`config.mk`:
```
export PLATFORM = asap7
export DESIGN_NAME = tree_fanout_node
export DESIGN_NICKNAME = d
export VERILOG_FILES = /design/src/rtl/tree_fanout_node.sv
export SDC_FILE = /design/constraint.sdc
export NUM_CORES = 1
export LEC_CHECK = 0
export BUFFER_PORTS_ARGS = -buffer_cell BUFx4_ASAP7_75t_R
export CAP_MARGIN = 0
export CORE_ASPECT_RATIO = 1.4
export CORE_MARGIN = 3
export CORE_UTILIZATION = 35
export CORNER = TC
export CTS_CLUSTER_DIAMETER = 15
export DETAILED_ROUTE_END_ITERATION = 10
export PLACE_DENSITY_LB_ADDON = 0.12
export SLEW_MARGIN = 10
export SYNTH_ARGS = -nofsm -noshare
export SYNTH_HDL_FRONTEND = slang
export SYNTH_SLANG_ARGS = --single-unit
```
`constraint.sdc`:
```
# times in ps, capacitances in fF
create_clock -name clk -period 655 [get_ports clk]
set_input_delay 98.25 -clock clk [delete_from_list [all_inputs] [get_ports clk]]
set_output_delay 98.25 -clock clk [all_outputs]
set_load 1 [all_outputs]
```
`src/rtl/tree_fanout_node.sv`:
```
// Tree node: takes one command from the parent, sends it to one child or to all children, and returns one combined response with a timeout.
// Latency: dn_valid in the cycle after accept, rsp_valid one cycle after the last counted done, and a bad index answers in the cycle after accept.
// Backpressure: each dn_valid bit stays up until its dn_ready, and the response is held until rsp_ready; up_ready is high only in IDLE.
module tree_fanout_node #(
    parameter int NUM_CHILDREN = 10,
    parameter int DATA_W       = 32,
    parameter int IDX_W        = (NUM_CHILDREN > 1) ? $clog2(NUM_CHILDREN) : 1,
    parameter int TIMEOUT_CYC  = 255
) (
    input  logic                    clk,
    input  logic                    rst,
    input  logic                    up_valid,
    output logic                    up_ready,
    input  logic                    up_bcast,
    input  logic [IDX_W-1:0]        up_idx,
    input  logic [DATA_W-1:0]       up_data,
    output logic [NUM_CHILDREN-1:0] dn_valid,
    input  logic [NUM_CHILDREN-1:0] dn_ready,
    output logic [DATA_W-1:0]       dn_data,
    input  logic [NUM_CHILDREN-1:0] ch_done,
    input  logic [NUM_CHILDREN-1:0] ch_err,
    output logic                    rsp_valid,
    input  logic                    rsp_ready,
    output logic [1:0]              rsp_status,
    output logic [NUM_CHILDREN-1:0] rsp_mask
);

    localparam int CNT_W = $clog2(TIMEOUT_CYC + 1);
    localparam logic [CNT_W-1:0] CNT_LAST = CNT_W'(TIMEOUT_CYC - 1);
    localparam logic [CNT_W-1:0] CNT_MAX  = CNT_W'(TIMEOUT_CYC);

    localparam logic [1:0] ST_OK      = 2'b00;
    localparam logic [1:0] ST_ERR     = 2'b01;
    localparam logic [1:0] ST_TIMEOUT = 2'b10;
    localparam logic [1:0] ST_BAD_IDX = 2'b11;

    typedef enum logic [1:0] {S_IDLE, S_ISSUE, S_WAIT, S_RESP} state_t;

    state_t                  state, state_nxt;
    logic [1:0]              status_q, status_nxt;
    logic [DATA_W-1:0]       data_q;
    logic [NUM_CHILDREN-1:0] target_q, issued_q, done_q, err_q;
    logic [CNT_W-1:0]        cnt_q;
    logic [NUM_CHILDREN-1:0] hs, done_new, onehot;
    logic                    idx_bad;

    assign idx_bad    = !up_bcast && (int'(up_idx) >= NUM_CHILDREN);
    assign onehot     = NUM_CHILDREN'(1) << up_idx;
    assign dn_data    = data_q;
    assign rsp_status = status_q;
    assign rsp_mask   = done_q;

    always_ff @(posedge clk) begin
        if (rst) begin
            state    <= S_IDLE;
            status_q <= ST_OK;
        end else begin
            state    <= state_nxt;
            status_q <= status_nxt;
        end
    end

    always_comb begin
        state_nxt  = state;
        status_nxt = status_q;
        up_ready   = 1'b0;
        dn_valid   = '0;
        rsp_valid  = 1'b0;
        hs         = '0;
        done_new   = '0;
        case (state)
            S_IDLE: begin
                up_ready = 1'b1;
                if (up_valid) begin
                    state_nxt  = idx_bad ? S_RESP : S_ISSUE;
                    status_nxt = idx_bad ? ST_BAD_IDX : ST_OK;
                end
            end
            S_ISSUE, S_WAIT: begin
                if (state == S_ISSUE) dn_valid = target_q & ~issued_q;
                hs = dn_valid & dn_ready;
                // A child only counts once its command has actually been handed over.
                done_new = ch_done & target_q & (issued_q | hs) & ~done_q;
                if ((done_q | done_new) == target_q) begin
                    state_nxt  = S_RESP;
                    status_nxt = |(err_q | (done_new & ch_err)) ? ST_ERR : ST_OK;
                end else if (cnt_q == CNT_LAST) begin
                    state_nxt  = S_RESP;
                    status_nxt = ST_TIMEOUT;
                end else if (state == S_ISSUE && ((issued_q | hs) & target_q) == target_q) begin
                    state_nxt = S_WAIT;
                end
            end
            S_RESP: begin
                rsp_valid = 1'b1;
                if (rsp_ready) state_nxt = S_IDLE;
            end
            default: state_nxt = S_IDLE;
        endcase
        if (rst) up_ready = 1'b0;
    end

    always_ff @(posedge clk) begin
        if (rst) begin
            data_q   <= '0;
            target_q <= '0;
            issued_q <= '0;
            done_q   <= '0;
            err_q    <= '0;
            cnt_q    <= '0;
        end else begin
            case (state)
                S_IDLE: begin
                    if (up_valid) begin
                        data_q   <= up_data;
                        target_q <= up_bcast ? '1 : (idx_bad ? '0 : onehot);
                        issued_q <= '0;
                        done_q   <= '0;
                        err_q    <= '0;
                        cnt_q    <= '0;
                    end
                end
                S_ISSUE, S_WAIT: begin
                    issued_q <= issued_q | hs;
                    done_q   <= done_q | done_new;
                    err_q    <= err_q | (done_new & ch_err);
                    if (cnt_q != CNT_MAX) cnt_q <= cnt_q + 1'b1;
                end
                default: ;
            endcase
        end
    end

endmodule

```
# After elaboration in Yosys (flattened, before gate mapping)
# Index checks and enable logic that the tools add are counted.
# Widths: inputs -> output; s select.
[totals] out_inout_bits=56 wordCells=81 register_bits=84 input_bits=71
[op_classes] add_sub_neg=1 n_reduce_logical=12 eq_ne=12 n_mux=30 bitwise_logic=16 order_cmp=1 shifts=1
[op_table] op="$and 10x10->10" count=8
[op_table] op="$mux 10" count=8
[op_table] op="$or 10x10->10" count=6
[op_table] op="$pmux 10 s2" count=3
[op_table] op="$eq 10x10->1" count=2
[op_table] op="$mux 2" count=10
[op_table] op="$not 10->10" count=2
[op_table] op="$mux 8" count=2
[op_table] op="$pmux 8 s2" count=1
[op_table] op="$reduce_or 10->1" count=1
[op_table] op="$shl 1x4->10 const A" count=1
[op_table] op="$reduce_and 3->1" count=3
[op_table] op="$add 8x1->8 const B" count=1
[op_table] op="$eq 8x8->1 const B" count=1
[op_table] op="$ne 8x8->1 const B" count=1
[op_table] op="$ne 2x2->1 const B" count=3
[op_table] op="$pmux 2 s3" count=1
[op_table] op="$eq 2x2->1 const B" count=2
[op_table] op="$ge 4x4->1 const B" count=1
[op_table] op="$mux 1" count=4
[op_table] op="$ne 4x4->1 const B" count=1
[op_table] op="$pmux 2 s2" count=1
[op_table] op="$reduce_and 2->1" count=2
[op_table] op="$ne 3x3->1 const B" count=1
[op_table] op="6 further kinds" count=7

# Longest topological paths before layout
# Gate-level depths: netlist of run 1.
[depth] depth_word=14 mapped_depth=9 depth_no_buf=7

# Worst setup path before layout of run 1
# No wires, ideal clock.
[synth_timing] path_type="input-to-reg" start="in up_valid" end="reg cnt_q[7]" n_path_buf=0 setup_time_ps=15.6 arrival_ps=330.4 path_stages=7 setup_slack_ps=309.0 required_ps=639.4 cell_sequence="AND2x2 > NAND2x1 > AO21x1 > OR5x1 > OR3x1 > XOR2x2 > AND2x4"
[synth_via] elab_chain_cells=2
[synth_rtl] element="start: declaration" line_no="12" text="input logic up_valid,"
[synth_rtl] element="$ne 2x2->1 (no source line)"
[synth_rtl] element="$reduce_and 3->1 (no source line)"
[synth_rtl] element="end signal: assignment" line_no="127" text="if (cnt_q != CNT_MAX) cnt_q <= cnt_q + 1'b1;"
[synth_rtl] element="end: declaration" line_no="43" text="logic [CNT_W-1:0] cnt_q;"
# Every way passes these cells.
# A chain may end at the register's enable or synchronous reset.

# Worst setup path after layout of run 1
[layout_timing] start="reg state[0]" end="out dn_valid[1]"
[layout_via] elab_chain_cells=4 word_cells_on_any_way=6 cone_classes="2 x eq/ne; 3 x mux; 1 x reduce/logical"
[layout_rtl] element="start: declaration" line_no="39" text="state_t state, state_nxt;"
[layout_rtl] element="start signal: assignment" line_no="58" text="state <= state_nxt;"
[layout_rtl] element="$eq 2x1->1" line_no="71, 80"
[layout_rtl] element="$mux 10" line_no="80" text="if (state == S_ISSUE) dn_valid = target_q & ~issued_q;"
[layout_rtl] element="$mux 10" line_no="71" text="case (state)"
[layout_rtl] element="$mux 10 *" line_no="71"
[layout_rtl] element="end: declaration" line_no="17" text="output logic [NUM_CHILDREN-1:0] dn_valid,"
# Mark *: on every way between the ends. The rest lies on a longest branch, timed or not. The select of a mux whose other input is x is not followed.

==> qor.yml, run 1 <==
status: "completed"
critical-path-top-delay-family: "flip-flops"
grt_pass1_vias: 4934
path_clk_slew_ps: 30
yosysWarnings: 1
cp_slowest_cell: "DFFHQNx1"
dr_total_vias: 5319
relSlewSlack_pct: 33.17
cts_htree_levels: 3
cts_hold_buf: 0
ys.flop_type: "DFFHQNx1"
rr_worst_depth: 7
antenna_cells: 0
hold_viol: 0
synthSimpleGateAreaFrac_pct: 24.68
synthArstFlopShare_pct: 0
seq_area_sq_um: 24.49
post_drt_via_cell_ratio: 6.953
first_pass_iters: 4
dpl.hpwl_um: 1565
clkLatencyLatePin_ps: 68
placedCellCount: 749
fin_cells: 765
synth_cell_types: 39
gr-usage-all-layers_pct: 5.912
postSynthAreaPerCell_sq_um: 0.1254
pre_cts_slack_ps: 228.1
ios: 127
fin_hold_ws_ps: 54.82
min_period_ps: 466.9
grt_setup_unrepaired: "no"
rr_endpoint: "cnt_q[7]"
drv_cap: 0
fp.dieW_um: 17.67
cts_sinks: 84
total_power_mw: 0.5763
hold_path_class: "input pin to register"
arrival_ps: 369
cp_num_buf_inv: 2
syn-cell-area_sq_um: 66.69
min_to: "state[1]"
drt_iter0_markers: 73
tightest_slew_ps: 213.9
grt_use_m2_pct: 11.48
fillCellCount: 988
placementRows: 59
finClkSkew_ps: 5.230
cts-root-buf: "BUFx4"
synth-seq-area-share_pct: 36.73
yosys.area.top_type_share_pct: 36.73
crit_required_ps: 557
ff2ff_setup_slack_ps: 225
ys_top_cells_by_area: "DFFHQNx1 (37%), OA211x2 (8.4%), INVx1 (5.8%), OR2x2 (4.6%), AND2x2 (4.1%)"
path_cells: "INVx2, AND2x2, AND2x2, BUFx4"
gp_congestion: 0.5823
start_kind: "register"
post_cts_resized: 0
end_kind: "output pin"
layout_setup_ws_ps: 188.1
critPathMaxFanout: 19
path_class: "register to output pin"
grt_pass1_wl_um: 2891
grt_busiest_layer: "M2"
drt-total-wl_um: 1983
layout-drive-gt1-share_pct: 47.30
core_sq_um: 184.9
syn_to_final_growth_pct: 24.20
m4_usage_pct: 3.298
whs_path_depth: 2
ant_nets: 0
syn_inst: 532
finalMaxSlewViolations: 0
synth-adder-area-share_pct: 0
period_share_pct: 71.29
port_buffers: 126
synth_comb_area_leader: "compound AO/OA/AOI/OAI gates"
fin_setup_tns_ps: 0
start_util_pct: 36.06
cts_tree: "built"
gr-total-overflow: 0
synth_top_area_cell: "DFFHQNx1"
dieArea_sq_um: 394.5
cts_buffer_depth: 2
synthXorXnorAreaFrac_pct: 1.443
die_h_um: 22.33
syn_nets: 603
fmax_mhz: 2142
grt_use_m3_pct: 11.17
post-cts-setup-buffers: 0
drc: 0
hold_start: "rsp_ready"
cpPeakStageDelay_ps: 120
timing.rr.start: "state[1]"
leakagePower_nw: 76.38
avgRoutedWirePerCell_um: 2.592
numCtsBuffers: 9
multiInputGateArea_sq_um: 35.47
final-setup-viol-count: 0
powerDensity_nw_per_um2: 6957
synth-seq-cells: 84
nets: 713
grt_max_degree: 70
ir_drop_mv: 1.359
crit_top_cell: "AND2x2"
synth_compound_area_share_pct: 27.07
-- registers in the layout, summed over array words and instances, names as in the netlist --
name and count:
cnt_q 8, dn_data 32, err_q 10, issued_q 10, rsp_mask 10, rsp_status 2
state 2, target_q 10
-- kinds of logic (layout without fill, tap and decap cells) --
family          count (synthesis)  count (layout)
simple gates                  175             175
flops                          84              84
xor+xnor                        6               6
compound gates                141             141
buf+inv                       126             241
-- cell usage after synthesis (2+ instances only) --
cell       n
INVx1     88
DFFHQNx1  84
OA211x2   48
OR2x2     35
AND2x2    31
OR3x1     27
BUFx2     25
AND3x1    24
OA21x2    18
NOR2x1    15
AO21x1    13
AND4x1    10
AO22x1    10
AO32x1    10
AOI211x1   9
INVx2      9
NAND2x1    9
AND5x1     7
OAI21x1    6
AO221x1    5
AO31x2     5
NOR3x1     5
OR4x1      5
XOR2x2     5
AOI22x1    4
BUFx6f     3
NAND3x1    3
OAI22x1    3
OR5x1      3
AO211x2    2
AO33x2     2
AOI221x1   2
-- worst max-delay path by stage --
stage	slack, ps	start	cells past startpoint	end
2_1_floorplan	309	up_valid	7	cnt_q[7]
3_3_place_gp	235	state[1]	7	cnt_q[7]
3_5_place_dp	228	state[1]	7	cnt_q[7]
4_1_cts	193	state[0]	4	dn_valid[1]
5_1_grt	177	state[0]	4	dn_valid[5]
6_report	188	state[0]	4	dn_valid[1]
-- metrics by stage --
step                      util [%]  cell area, sq um
after floorplan                  -             66.69
after global routing         44.79             82.83
after global placement       43.74             80.89
final                        44.79             82.83
after CTS                    44.79             82.83
after detailed placement     43.74             80.89
-- area by class of cell --
type,instances,area share (%)
Multi-Input combinational cell,322,42.83
Clock buffer,11,1.443
Timing Repair Buffer,128,15.81
Inverter,97,5.298
Clock inverter,5,0.8977
Tap cell,118,4.154
Sequential cell,84,29.57
-- report_power, final --
part | switching [mW] | internal (mW)
Clock | 0.0601 | 0.0378
Combinational | 0.123 | 0.138
Sequential | 0.0224 | 0.195
-- cell usage in the layout, fill, tap and decap left out, drive strengths merged, types with 2 or more instances in the layout --
cell / instances
AOI22: 4
AND2: 32
NOR2: 15
DFFHQN: 84
AND4: 10
AOI211: 9
AND3: 24
AO33: 2
INV: 101
OA21: 18
OR3: 27
AOI221: 2
AO31: 5
NAND3: 3
OA211: 48
OR4: 5
AO221: 5
OAI22: 3
AO32: 11
AND5: 7
AO21: 13
BUF: 139
NOR3: 5
XOR2: 5
AO22: 11
AO211: 2
OAI21: 6
OR5: 3
NAND2: 9
OR2: 35
-- metal layers --
layer  part of all wire [%]  wire length [um]
M2                       35               695
M3                       45               891
M4                       12               246
M7                        0                 0
M5                      7.5               149
M6                        0                 0
Power figures use the tool's default switching activity.
==> inputs of run 2 (changes only) <==
Settings changed: ABC_AREA set to 1.
Clock period 655 ps to 460 ps, I/O delays scaled along.
==> run 2 against run 1 <==
  * Flip-flop and latch count is the same
  * Non-clock buffer count rose by 3
  * Setup slack got worse by 85 ps
  * Worst hold slack worse by 27 ps
  * Critical endpoint is now rsp_status[1]
==> qor.yml, run 2 <==
port_buffers: 126  # unchanged
grt_pass1_vias: 5027  # +1.9%
finClkSkew_ps: 4.748  # -0.4824 ps
fin_setup_tns_ps: 0  # unchanged
ios: 127  # unchanged
pre_cts_slack_ps: 106.0  # -122.1 ps
synth_top_area_cell: "DFFHQNx1"
synthArstFlopShare_pct: 0  # unchanged
hold_viol: 0  # unchanged
fin_area_sq_um: 86.27  # +4.2%
ff2ff_setup_slack_ps: 103  # -121 ps
layout_setup_ws_ps: 103.3  # -84.78 ps
syn_inst: 559  # +5.1%
cts_hold_buf: 0  # unchanged
ant_nets: 0  # unchanged
final-setup-viol-count: 0  # unchanged
finalMaxSlewViolations: 0  # unchanged
gr-total-overflow: 0  # unchanged
start_util_pct: 36.05  # about the same
gr-usage-all-layers_pct: 5.710  # -0.20 points
total_power_mw: 0.9221  # +60%
fin_hold_ws_ps: 27.99  # -26.84 ps
rr_worst_depth: 13  # +6
grt_max_degree: 45  # -36%
yosys.area.top_type_share_pct: 35.62  # -1.1 points
post_drt_via_cell_ratio: 6.369  # -8.4%
critical-path-top-delay-family: "simple AND/OR/NAND/NOR gates"
drt-total-wl_um: 1911  # -3.6%
layout_common_cells: "BUFx4 (135), INVx1 (104), DFFHQNx1 (84)"
tightest_slew_ps: 177.6  # -36.22 ps
rr_endpoint: "rsp_status[1]"
status: "completed"
cts_htree_levels: 3  # unchanged
path_cells: "BUFx3, INVx8, NAND2x2, NOR2x1, AOI21x1, OAI21x1, NOR2x1, NOR3x1, NAND2x1, OAI21x1, AOI21x1, OAI21x1, NOR2x2"
placementRows: 60  # +1.7%
critPathMaxFanout: 9  # -10
crit_top_cell: "OAI21x1"
drv_cap: 0  # unchanged
powerDensity_nw_per_um2: 10690  # +54%
synth-seq-cells: 84  # unchanged
m2_length_um: 685  # -1.4%
arrival_ps: 410  # +41 ps
period_share_pct: 77.55
final_common_cell: "BUFx4"
synth_comb_area_leader: "compound AO/OA/AOI/OAI gates"
dr_total_vias: 5089  # -4.3%
min_period_ps: 356.7
placedCellCount: 783  # +4.5%
min_to: "dn_data[12]"
yosysWarnings: 1  # unchanged
cp_num_buf_inv: 2  # unchanged
path_clk_slew_ps: 30  # about the same
clkLatencyLatePin_ps: 66  # about the same
whs_path_depth: 2  # unchanged
ys.flop_type: "DFFHQNx1"
syn_nets: 630  # +4.5%
start_kind: "register"
cp_slowest_cell: "DFFHQNx1"
path_class: "register to register"
ir_drop_mv: 3.751  # +180%
core_sq_um: 190.7  # +3.1%
syn_to_final_growth_pct: 25.47
end_kind: "register"
post_cts_resized: 0  # unchanged
gp_congestion: 0.5436  # -6.6%
layout-drive-gt1-share_pct: 37.41  # -9.9 points
post-cts-setup-buffers: 0  # unchanged
synthSimpleGateAreaFrac_pct: 23.24  # -1.4 points
synth_compound_area_share_pct: 30.07  # +3.0 points
die_h_um: 22.58  # +1.1%
dieArea_sq_um: 403.0  # +2.1%
timing.rr.start: "state[0]"
synthXorXnorAreaFrac_pct: 0.4877  # -0.96 points
synth_common_cells: "INVx1 (105), DFFHQNx1 (84), OA21x2 (70)"
synth-adder-area-share_pct: 0  # unchanged
nets: 745  # +4.5%
grt_pass1_wl_um: 2863  # -0.97%
antenna_cells: 0  # unchanged
synth_cell_types: 40  # +2.6%
relSlewSlack_pct: 44.49  # +11 points
dr_wl_m4_um: 261  # +6.1%
hold_path_class: "input pin to register"
dpl.hpwl_um: 1527  # -2.5%
synth_most_common_cell: "INVx1"
leakagePower_nw: 79.10  # +3.6%
cts_tree: "built"
hold_start: "up_data[12]"
numCtsBuffers: 9  # unchanged
largest_register_ffs: 32  # unchanged
ys_top_cells_by_area: "DFFHQNx1 (36%), OA21x2 (10%), OAI21x1 (10%), INVx1 (6.7%), NAND2x1 (5.7%)"
drt_iter0_markers: 54  # -26%
syn-cell-area_sq_um: 68.76  # +3.1%
cpPeakStageDelay_ps: 66  # -54 ps
post_dp_cell_area_sq_um: 83.34  # +3.0%
postSynthAreaPerCell_sq_um: 0.1230  # -1.9%
fin_util_pct: 45.24  # +0.45 points
cts_buffer_depth: 2  # unchanged
grt_setup_unrepaired: "no"
fin_cells: 799  # +4.4%
avgRoutedWirePerCell_um: 2.392  # -7.7%
first_pass_iters: 4  # unchanged
fmax_mhz: 2803
cts_sinks: 84  # unchanged
dr_wl_m3_um: 819  # -8.1%
drc: 0  # unchanged
crit_required_ps: 513  # -44 ps
synth-seq-area-share_pct: 35.62  # -1.1 points
cts-root-buf: "BUFx4"
fp.dieW_um: 17.85  # +1.0%
run 2: worst max path at each step:
stage | from | end | slack [ps] | cells after the start
finish | state[0] | rsp_status[1] | 103 | 13
global route | state[0] | rsp_status[1] | 89 | 13
CTS | state[0] | cnt_q[7] | 100 | 10
detailed placement | state[1] | cnt_q[7] | 106 | 10
global placement | state[0] | cnt_q[7] | 107 | 10
floorplan | state[0] | rsp_status[0] | 151 | 13
run 2: worst reg2reg max path, delay by kind of cell, from the launching register on:
kind | cells | stage delay (ps)
AO/OA/AOI/OAI | 5 | 95
AND/OR/NAND/NOR | 6 | 131
buffers and inverters | 2 | 52
flip-flops | 1 | 66
run 2: where the power goes:
part	leakage, nW	internal (mW)	total (mW)	switching, mW
clock network	3.88	0.113	0.197	0.0845
logic	56.5	0.192	0.431	0.238
registers	18.7	0.272	0.294	0.0218
run 2: kinds of logic (layout without fill, tap and decap cells):
family / Yosys count / after routing
compound gates: 176 / 176
simple gates: 161 / 161
buf+inv: 136 / 256
flops: 84 / 84
xor+xnor: 2 / 2
run 2: cell type report:
class / instances / area (sq um)
Timing Repair Buffer: 131 / 13.36
Multi-Input combinational cell: 339 / 36.99
Sequential cell: 84 / 24.49
Tap cell: 120 / 3.499
Clock buffer: 13 / 2.435
Inverter: 109 / 5.001
Fill cell: 1026 / 104.4
Clock inverter: 3 / 0.4957
run 2: metal layers:
layer	part of all wire, %	track usage (%)	vias up
M3	43	10.33	255
M6	0	0	0
M4	14	4.105	69
M7	0	0	-
M1	-	-	2064
M5	7.6	3.219	0
M2	36	10.68	2701
==> inputs of run 3 (changes only) <==
Settings changed: ABC_AREA 1 to 0.
Clock period 460 ps to 320 ps, I/O delays scaled along.
==> run 3 against run 2 <==
  * The run now ends with setup timing unresolved
  * Count of clock-buffer cells in the layout down 2
  * First-iteration DRC count up 50%
  * Clock skew down 0.58 ps
  * Sequential share of layout area down 0.47 points
  * Setup slack worse by 100 ps
  * Largest power group unchanged
==> qor.yml, run 3 (synthesis results as in run 1) <==
leakagePower_nw: 85.86  # +8.5%
cts_tree: "built"
total_power_mw: 1.248  # +35%
clkLatencyLatePin_ps: 67  # about the same
die_h_um: 22.33  # -1.1%
gr-usage-all-layers_pct: 6.213  # +0.50 points
first_pass_iters: 4  # unchanged
post_dp_cell_area_sq_um: 84.81  # +1.8%
avgRoutedWirePerCell_um: 2.560  # +7.0%
syn_to_final_growth_pct: 31.55
start_kind: "register"
placementRows: 59  # -1.7%
layout-drive-gt1-share_pct: 51.71  # +14 points
hold_path_class: "input pin to register"
grt_setup_unrepaired: "yes"
numCtsBuffers: 9  # unchanged
antenna_cells: 0  # unchanged
end_kind: "register"
drt_iter0_markers: 81  # +50%
period_share_pct: 100.1  # +23 points
core_sq_um: 184.9  # -3.0%
grt_pass1_vias: 5185  # +3.1%
multiInputGateArea_sq_um: 35.62  # -3.7%
seq_area_sq_um: 24.49  # unchanged
ff2ff_setup_slack_ps: -0.2  # -103 ps
drc: 0  # unchanged
fp.dieW_um: 17.67  # -1.0%
drv_cap: 0  # unchanged
layout_common_cells: "BUFx4 (135), INVx1 (87), DFFHQNx1 (84)"
layout_setup_ws_ps: -0.1651  # -103.4 ps
dpl.hpwl_um: 1652  # +8.2%
placedCellCount: 791  # +1.0%
finalMaxSlewViolations: 0  # unchanged
nets: 766  # +2.8%
finClkSkew_ps: 4.164  # -0.5843 ps
cts_buffer_depth: 2  # unchanged
relSlewSlack_pct: 67.80  # +23 points
grt_max_degree: 59  # +31%
start_util_pct: 36.06  # about the same
final_common_cell: "BUFx4"
status: "complete, but fails checks"
port_buffers: 126  # unchanged
fmax_mhz: 3123  # +11%
cts_sinks: 84  # unchanged
cts_htree_levels: 3  # unchanged
arrival_ps: 383  # -26 ps
fin_hold_ws_ps: 10.82  # -17.17 ps
critPathMaxFanout: 8  # -1
path_clk_slew_ps: 27  # -3 ps
fillCellCount: 958  # -6.6%
violations: "setup timing"
ios: 127  # unchanged
ant_nets: 0  # unchanged
fin_cells: 818  # +2.4%
drt-total-wl_um: 2094  # +9.6%
crit_required_ps: 383  # -130 ps
tightest_slew_ps: 103.1  # -74.58 ps
fin_area_sq_um: 87.73  # +1.7%
pre_cts_slack_ps: -4.864  # -110.9 ps
ir_drop_mv: 3.261  # -13%
gp_congestion: 0.5504  # +1.3%
gr-total-overflow: 0  # unchanged
final-setup-viol-count: 1  # +1
min_period_ps: 320.2  # -36.56 ps
cts-root-buf: "BUFx4"
dr_total_vias: 5542  # +8.9%
grt_pass1_wl_um: 3035  # +6.0%
dieArea_sq_um: 394.5  # -2.1%
largest_register_ffs: 32  # unchanged
hold_viol: 0  # unchanged
post_drt_via_cell_ratio: 6.775  # +6.4%
path_class: "register to register"
powerDensity_nw_per_um2: 14230  # +33%
run 3: through the flow:
| stage | utilization, % | setup TNS [ps] |
|---|---|---|
| after floorplan | - | -5.582 |
| after global placement | 45.86 | -2.623 |
| after detailed placement | 45.86 | -5.522 |
| after CTS | 47.16 | 0 |
| after global routing | 47.43 | -12.95 |
| final | 47.43 | -0.1651 |
run 3: worst paths after layout:
kind | from | to | cells after the start
worst max-delay path | state[1] | state[0] | 8
worst min-delay path | rst | err_q[7] | 2
worst max register to register | state[1] | state[0] | 8
worst min register to register | err_q[7] | err_q[7] | 1
run 3: worst max-delay path, cell delays in order, from the launching register on:
cell	delay [ps]
DFFHQNx1	64
BUFx6f	28
BUFx3	21
AO31x2	23
AOI211x1	20
OR5x1	54
OR3x2	46
AO221x1	32
AO22x2	26
run 3: timing repair:
item / CTS / global route
gates cloned: 1 / 1
gates resized for setup: 4 / 7
hold buffers: 0 / 1
pin swaps: 1 / 6
setup buffers: 6 / 2
hold endpoints to repair: 0 / 1
endpoints found under the setup margin: 12 / 13
run 3: routing by layer:
metal	vias up	share of wire, %	global-route usage [%]	wire length [um]
M3	314	47	12.34	985
M1	2187	-	-	-
M4	57	13	3.419	270
M2	2984	35	12.20	743
M7	-	0	0	0
M6	0	0	0	0
M5	0	4.4	2.375	93
run 3: where the power goes:
group | switching (mW) | leakage [nW] | internal, mW | total (mW)
clock network | 0.117 | 1.79 | 0.0676 | 0.185
registers | 0.0236 | 18.7 | 0.400 | 0.424
logic | 0.296 | 65.3 | 0.344 | 0.640
total | 0.436 | 85.9 | 0.812 | 1.25
run 3: final cells by class:
class,count,area share [%]
Sequential cell,84,27.92
Tap cell,118,3.922
Clock inverter,5,0.4986
Clock buffer,11,1.263
Multi-Input combinational cell,322,40.60
Timing Repair Buffer,181,20.72
Inverter,97,5.069
